File: config.mk
export PLATFORM = asap7
export DESIGN_NAME = uart_block_assembler
export DESIGN_NICKNAME = d
export VERILOG_FILES = /design/src/rtl/uart_block_assembler.sv
export SDC_FILE = /design/constraint.sdc
export NUM_CORES = 2
export LEC_CHECK = 0
export BUFFER_PORTS_ARGS = -buffer_cell BUFx2_ASAP7_75t_R
export CAP_MARGIN = 20
export CORE_UTILIZATION = 45
export CORNER = TC
export DETAILED_ROUTE_END_ITERATION = 7
export HOLD_SLACK_MARGIN = 5.0
export PLACE_DENSITY = 0.64
export SKIP_CTS_REPAIR_TIMING = 1
export SLEW_MARGIN = 20
export SYNTH_ARGS = -nofsm -noshare
export SYNTH_HDL_FRONTEND = slang
export SYNTH_SLANG_ARGS = --single-unit
File: constraint.sdc
# times in ps, capacitances in fF
create_clock -name clk -period 4490 [get_ports clk]
set_input_delay 673.5 -clock clk [delete_from_list [all_inputs] [get_ports clk]]
set_output_delay 673.5 -clock clk [all_outputs]
set_load 1 [all_outputs]
File: src/rtl/uart_block_assembler.sv
// Packs a UART byte stream into BLOCK_BYTES-wide blocks with a one-deep output holding register.
// Optional inter-byte timeout is built only when IDH_TIMEOUT_EN is defined.
module uart_block_assembler #(
    parameter int BLOCK_BYTES = 64,
    parameter bit MSB_FIRST   = 1'b1,
    parameter int TIMEOUT_CYC = 100000,
    localparam int CW = $clog2(BLOCK_BYTES + 1),
    localparam int DW = 8 * BLOCK_BYTES
) (
    input  logic          clk,
    input  logic          rst,
    input  logic          byte_valid,
    input  logic [7:0]    byte_data,
    input  logic          flush,
    input  logic          idh_ready,
    output logic [DW-1:0] d_out,
    output logic          idh_dv,
    output logic [CW-1:0] byte_cnt,
    output logic [15:0]   blk_cnt,
    output logic          ovf_err,
    output logic          to_err
);

    typedef enum logic [0:0] {LOAD = 1'b0, XFER = 1'b1} state_t;

    state_t        state_q, state_d;
    logic [DW-1:0] asm_q, asm_d;
    logic [DW-1:0] d_out_q, d_out_d;
    logic          idh_dv_q, idh_dv_d;
    logic [CW-1:0] byte_cnt_q, byte_cnt_d;
    logic [15:0]   blk_cnt_q, blk_cnt_d;
    logic          ovf_q, ovf_d;
    logic          to_q, to_d;
`ifdef IDH_TIMEOUT_EN
    localparam int TW = $clog2(TIMEOUT_CYC + 1);
    logic [TW-1:0] idle_q, idle_d;
`endif

    // Byte k lands at the top of the block when MSB_FIRST, else at the bottom.
    function automatic logic [DW-1:0] put_byte(input logic [DW-1:0] buf_v,
                                               input logic [CW-1:0] idx,
                                               input logic [7:0]    b);
        logic [DW-1:0] r;
        r = buf_v;
        for (int k = 0; k < BLOCK_BYTES; k++) begin
            if (idx == CW'(k)) begin
                if (MSB_FIRST) begin
                    r[8*(BLOCK_BYTES-1-k) +: 8] = b;
                end else begin
                    r[8*k +: 8] = b;
                end
            end
        end
        return r;
    endfunction

    // Next-state logic for assembly, hand-off and error pulses.
    always_comb begin
        state_d    = state_q;
        asm_d      = asm_q;
        d_out_d    = d_out_q;
        idh_dv_d   = idh_dv_q;
        byte_cnt_d = byte_cnt_q;
        blk_cnt_d  = blk_cnt_q;
        ovf_d      = 1'b0;
        to_d       = 1'b0;
`ifdef IDH_TIMEOUT_EN
        idle_d     = '0;
`endif
        if (idh_dv_q && idh_ready) begin
            blk_cnt_d = blk_cnt_q + 16'd1;
            idh_dv_d  = 1'b0;
        end else begin
            blk_cnt_d = blk_cnt_q;
        end

        case (state_q)
            LOAD: begin
                if (flush) begin
                    byte_cnt_d = '0;
                end else if (byte_valid) begin
                    asm_d      = put_byte(asm_q, byte_cnt_q, byte_data);
                    byte_cnt_d = byte_cnt_q + CW'(1);
                    if (byte_cnt_q == CW'(BLOCK_BYTES - 1)) begin
                        state_d = XFER;
                    end else begin
                        state_d = LOAD;
                    end
                end else begin
`ifdef IDH_TIMEOUT_EN
                    if (byte_cnt_q != '0) begin
                        if (idle_q == TW'(TIMEOUT_CYC - 1)) begin
                            byte_cnt_d = '0;
                            to_d       = 1'b1;
                            idle_d     = '0;
                        end else begin
                            idle_d = idle_q + TW'(1);
                        end
                    end else begin
                        idle_d = '0;
                    end
`else
                    byte_cnt_d = byte_cnt_q;
`endif
                end
            end
            XFER: begin
                // Output register is free or being popped this edge: move the block out.
                if (!idh_dv_q || idh_ready) begin
                    d_out_d  = asm_q;
                    idh_dv_d = 1'b1;
                    state_d  = LOAD;
                    if (byte_valid) begin
                        asm_d      = put_byte(asm_q, '0, byte_data);
                        byte_cnt_d = CW'(1);
                    end else begin
                        byte_cnt_d = '0;
                    end
                end else begin
                    ovf_d = byte_valid;
                end
            end
            default: begin
                state_d    = LOAD;
                byte_cnt_d = '0;
            end
        endcase
    end

    // State and output registers.
    always_ff @(posedge clk or posedge rst) begin
        if (rst) begin
            state_q    <= LOAD;
            asm_q      <= '0;
            d_out_q    <= '0;
            idh_dv_q   <= 1'b0;
            byte_cnt_q <= '0;
            blk_cnt_q  <= 16'd0;
            ovf_q      <= 1'b0;
            to_q       <= 1'b0;
`ifdef IDH_TIMEOUT_EN
            idle_q     <= '0;
`endif
        end else begin
            state_q    <= state_d;
            asm_q      <= asm_d;
            d_out_q    <= d_out_d;
            idh_dv_q   <= idh_dv_d;
            byte_cnt_q <= byte_cnt_d;
            blk_cnt_q  <= blk_cnt_d;
            ovf_q      <= ovf_d;
            to_q       <= to_d;
`ifdef IDH_TIMEOUT_EN
            idle_q     <= idle_d;
`endif
        end
    end

    assign d_out    = d_out_q;
    assign idh_dv   = idh_dv_q;
    assign byte_cnt = byte_cnt_q;
    assign blk_cnt  = blk_cnt_q;
    assign ovf_err  = ovf_q;
    assign to_err   = to_q;

endmodule
==> Word level (Yosys, flattened, before mapping) <==
Cells that the tools add are included.
{ "classes": {"n_addsub": 2, "div": 0, "shift": 0, "bitwise": 1, "n_eq_ne": 132, "n_lt_le_gt_ge": 0, "mul": 0, "mux": 84, "n_reduce_logical": 70} }
{ "ops": {"columns": ["cell", "n"], "rows": [
  ["512-bit 2-to-1 mux", 4],
  ["512-bit one-hot mux with 2 select lines", 1],
  ["8-bit 2-to-1 mux", 64],
  ["4-bit AND reduction", 63],
  ["7-bit by 6-bit equality test with 1-bit output, second input constant", 32],
  ["2-bit inequality test, second input constant", 67],
  ["7-bit by 5-bit equality test with 1-bit output, second input constant", 16],
  ["7-bit by 4-bit equality test with 1-bit output, second input constant", 8],
  ["7-bit by 3-bit equality test with 1-bit output, second input constant", 4],
  ["7-bit 2-to-1 mux", 3],
  ["16-bit by 1-bit adder with 16-bit output, second input constant", 1],
  ["7-bit by 2-bit equality test with 1-bit output, second input constant", 2],
  ["7-bit one-hot mux with 2 select lines", 1],
  ["1-bit 2-to-1 mux", 10],
  ["7-bit by 1-bit adder with 7-bit output, second input constant", 1],
  ["7-bit by 1-bit equality test with 1-bit output, second input constant", 1],
  ["7-bit zero test", 1],
  ["5-bit AND reduction", 1],
  ["2-bit AND reduction", 2],
  ["3-bit inequality test, second input constant", 1],
  ["2-bit by 1-bit inequality test with 1-bit output, second input constant", 1],
  ["1-bit one-hot mux with 2 select lines", 1],
  ["1-bit logical AND", 1],
  ["1-bit zero test", 1],
  ["other kinds (2)", 2]
]} }
{ "word_totals": {"mem_count": 0, "elab_cells": 359, "rom_bits": 0, "ramBits": 0, "latchBits": 0, "reg_bits": 1050} }

==> Longest topological paths before layout <==
{ "logic_depth": {"depth_word": 5, "mapped_depth": 10} }

==> Worst setup path after synthesis <==
Ideal clock, no wire load.
{ "synth_path": {"kind": "input to register", "from": "in byte_valid", "to": "reg asm_q[491]", "setup_ps": 18.8, "arrival_ps": 887.3, "required_ps": 4471.2, "path_stages": 9, "n_path_buf": 4, "setup_slack_ps": 3583.9, "cell_sequence": "INVx2 > OA21x2 > BUFx3 > BUFx3 > OR4x1 > BUFx3 > BUFx3 > NAND2x1 > OA21x2"} }
{ "synth_via": {"elab_chain_cells": 2} }
{ "synth_rtl": {"columns": ["element", "line_no", "rtl"], "rows": [
  ["from (decl)", "12", "input logic byte_valid,"],
  ["2-bit inequality test (no source line)", null, null],
  ["4-bit AND reduction (no source line)", null, null],
  ["to (signal assigned)", "146", "asm_q <= asm_d;"],
  ["to (decl)", "27", "logic [DW-1:0] asm_q, asm_d;"]
]} }
No other way between the ends.
A chain may end at the register's enable or synchronous reset.

==> Final worst setup path <==
{ "layout_path": {"from": "in idh_ready", "to": "reg d_out_q[70], in the netlist d_out[70]"} }
{ "layout_via": {"elab_chain_cells": 2} }
{ "layout_rtl": {"columns": ["element", "line_no", "rtl"], "rows": [
  ["from (decl)", "15", "input logic idh_ready,"],
  ["1-bit logical OR", "109", "if (!idh_dv_q || idh_ready) begin"],
  ["2-bit AND reduction (no source line)", null, null],
  ["to (signal assigned)", "147", "d_out_q <= d_out_d;"],
  ["to (decl)", "28", "logic [DW-1:0] d_out_q, d_out_d;"]
]} }
No other way between the ends.

==> results.md <==
* Status: completed
* Routed WL at 15900 µm
* Worst Hold End: d_out[409]
* Site Rows at 142
* Hold_sp: asm_q[409]
* First-pass GRT wire length at 23300 µm
* Worst-Skew Late Latency at 111 ps
* DRC viols at 0
* Total power at 0.000573 W
* Number of CTS-inserted buffers at 56
* Via density at 7.30
* FF+latch count, synth at 1050
* CTS root buffer: BUFx8
* Antenna cells at 0
* WHS Path Cells at 2
* Setup TNS at 0 ps
* Yosys cell types at 31
* Lkg Pwr at 501 nW
* Worst slew pin tran at 291 ps
* Number of buffers added on ports at 549
* Final period utilization at 24.7%
* Clock-pin slew on the worst setup and hold paths at 18 ps
* Final HPWL DP at 10100 µm
* Reported max-cap violation count at 0
* Maximum clock path buffer count at 3
* RSZ-0062 raised after global routing: no
* Starting density of the core at 45.4%
* Total GRT Usage at 11.2%
* Core area at 0.00148 mm²
* Area leader, netlist: DFFASRHQNx1
* Critical Path Fanout Max at 87
* Largest cells by area after synthesis: DFFASRHQNx1, OA21x2, NAND2x1, OR3x1, INVx1
* Top cell type's share of synthesized area at 59.3%
* Clock Sinks at 1050
* Iter 0 DRT Violations at 1016
* Max Fclk at 903 MHz
* Synth Instances at 4375
* Area grow syn2layout at 15.3%
* M3 Routed Length at 7570 µm
* Fillers at 7628
* M2 wire length at 6040 µm
* CTS tree: built
* Mapped Avg Cell Area at 0.153 µm²
* WL M4 at 1930 µm
* Fin. Hold Viols at 0
* RePlAce Congestion at 0.552
* Cell with the largest stage delay on the worst path: BUFx3
* Worst slew margin at 9.18%
* Power per cell area at 741 mW/mm²
* Vias in the first global route at 37500
* GRT overflow at 0
* Reg-to-reg setup timing slack at 3882 ps
* Clock skew at 13.0 ps
* DR vias at 44900
* Num ports at 551
* WL per Instance at 2.59 µm
* H-tree depth at 2
* Syn Std Cell Area at 671 µm²
* Die height at 40.6 µm
* Most used cell, CP: BUFx24
* Fin util at 52.3%
* Largest net degree at the start of global routing at 157
* CP Capture Type: flip-flop
* Slowest Stage Delay on Critical Path at 79 ps
* Worst-case reg-to-reg path depth at 9
* Hold crit path type: flip-flop to flip-flop
* Peak supply drop at 0.407 mV
* Seq/Total Area, Yosys at 59.3%
* CP Class: primary input to flip-flop
* Final worst path period need at 1107 ps
* Die Wd at 40.6 µm
* WP data arrival at 1193 ps
* Nets at 5760
* Worst Setup Start Kind: primary input
* TritonRoute pass-1 iters at 4
* Critical-path cell list: BUFx2 > NOR2x1 > NOR2x2 > BUFx6f > BUFx24 > BUFx10 > BUFx24 > BUFx3 > NAND2x1 > OA21x2
* Worst EP required at 4576 ps
* Share of layout cells above drive strength 1 at 30.7%
* Final ANT Viol Nets at 0
* Final Max Slew Viols at 0
* Worst r2r src: idh_dv
* Worst R2R End: d_out[70]
* Yosys warning total at 1
* DIE AREA at 0.00165 mm²
* # setup viols final at 0
==> cell type report <==
cell class,count,area [µm²],area share [%]
Clock buffer,84,22.1,2.86
Tap cell,356,10.4,1.34
Timing Repair Buffer,605,49.5,6.39
Sequential cell,1050,398,51.4
Tie cell,1051,46.0,5.94
Multi-Input combinational cell,2217,212,27.4
Inverter,766,33.7,4.35
Clock inverter,21,2.42,0.313
==> per-layer routing <==
layer	vias to the layer above	track usage [%]
M5	2	1.81
M1	15400	-
M4	406	3.08
M3	3156	21.8
M6	2	0.0261
M7	-	0
M2	25900	28.7
==> registers in the layout (all words and copies together), names as in the netlist <==
signal	count
asm_q	512
blk_cnt	16
byte_cnt	7
d_out	512
idh_dv	1
ovf_err	1
state_q	1
==> stage by stage <==
step / hold slack [ps] / cell area (µm²) / std cells / setup WS, ps
after floorplan: 67.1 / 717 / 5424 / 865
after global placement: 65.8 / 745 / 6035 / 3334
after detailed placement: 67.2 / 745 / 6035 / 3334
after CTS: 63.3 / 770 / 6140 / 3450
after global routing: 64.9 / 774 / 6150 / 3393
final: 62.4 / 774 / 6150 / 3383
==> placed cells by master, fill, tap and decap left out <==
master,instances
OA211x2,1
XNOR2x1,2
BUFx3,28
AO21x1,37
BUFx6f,14
CKINVDCx5p33,2
XNOR2x2,15
BUFx8,20
INVx4,11
NOR2x2,1
TIEHIx1,1050
AND4x1,5
AO221x1,1
AND3x1,6
INVx8,3
TIELOx1,1
INVx6,1
AND2x2,7
AOI21x1,1
NAND2x1,586
OA21x2,1029
OR5x1,11
AND5x1,2
OAI21x1,3
OR4x1,43
OR2x2,4
BUFx24,8
BUFx16f,54
NOR2x1,32
INVx3,6
OR4x2,1
INVx2,6
NAND2x2,1
DFFASRHQNx1,1050
OR3x1,429
BUFx10,12
INVx1,758
BUFx2,553
==> cell families (layout without fill, tap and decap cells) <==
| family | after synthesis | count (layout) | synth area share (%) |
|---|---|---|---|
| AO/OA/AOI/OAI | 1072 | 1072 | 16.2 |
| XOR/XNOR | 17 | 17 | 0.411 |
| buffers and inverters | 1106 | 1476 | 9.16 |
| flip-flops | 1050 | 1050 | 59.3 |
| other | 2 | 1051 | 0.0130 |
| AND/OR/NAND/NOR | 1128 | 1128 | 14.9 |
==> synth_stat cells <==
| cell type | count |
|---|---|
| DFFASRHQNx1 | 1050 |
| OA21x2 | 1029 |
| INVx1 | 759 |
| NAND2x1 | 586 |
| OR3x1 | 429 |
| BUFx2 | 255 |
| BUFx3 | 54 |
| OR4x1 | 43 |
| AO21x1 | 37 |
| NOR2x1 | 33 |
| BUFx6f | 21 |
| XNOR2x2 | 15 |
| OR5x1 | 11 |
| BUFx4f | 8 |
| AND2x2 | 7 |
| AND3x1 | 6 |
| INVx2 | 6 |
| AND4x1 | 5 |
| OR2x2 | 4 |
| OAI21x1 | 3 |
| AND5x1 | 2 |
| BUFx12f | 2 |
| XNOR2x1 | 2 |
| AO221x1 | 1 |
| AOI21x1 | 1 |
| INVx4 | 1 |
| NAND2x2 | 1 |
| OA211x2 | 1 |
| OR4x2 | 1 |
| TIEHIx1 | 1 |
| TIELOx1 | 1 |
==> where the power goes <==
| part | total (W) | switching, W | internal [W] |
|---|---|---|---|
| sequential | 0.000271 | 0.0000126 | 0.000258 |
| clock | 0.000204 | 0.0000986 | 0.000105 |
| combinational | 0.0000982 | 0.0000511 | 0.0000468 |
==> worst max-delay path by stage <==
| stage | slack [ps] | cells after the start | from | to |
|---|---|---|---|---|
| finish | 3383 | 10 | idh_ready | d_out[70] |
| CTS | 3450 | 7 | idh_ready | d_out[36] |
| detailed placement | 3334 | 7 | idh_ready | d_out[34] |
| floorplan | 865 | 1 | rst | asm_q[0] |
| global placement | 3334 | 7 | idh_ready | d_out[34] |
| global route | 3393 | 10 | idh_ready | d_out[38] |
==> critical path, delay by kind of cell <==
family / cells / cell delay [ps]
AO/OA/AOI/OAI: 1 / 27
buffers and inverters: 6 / 304
AND/OR/NAND/NOR: 3 / 80
(Power assumes the default switching activity.)
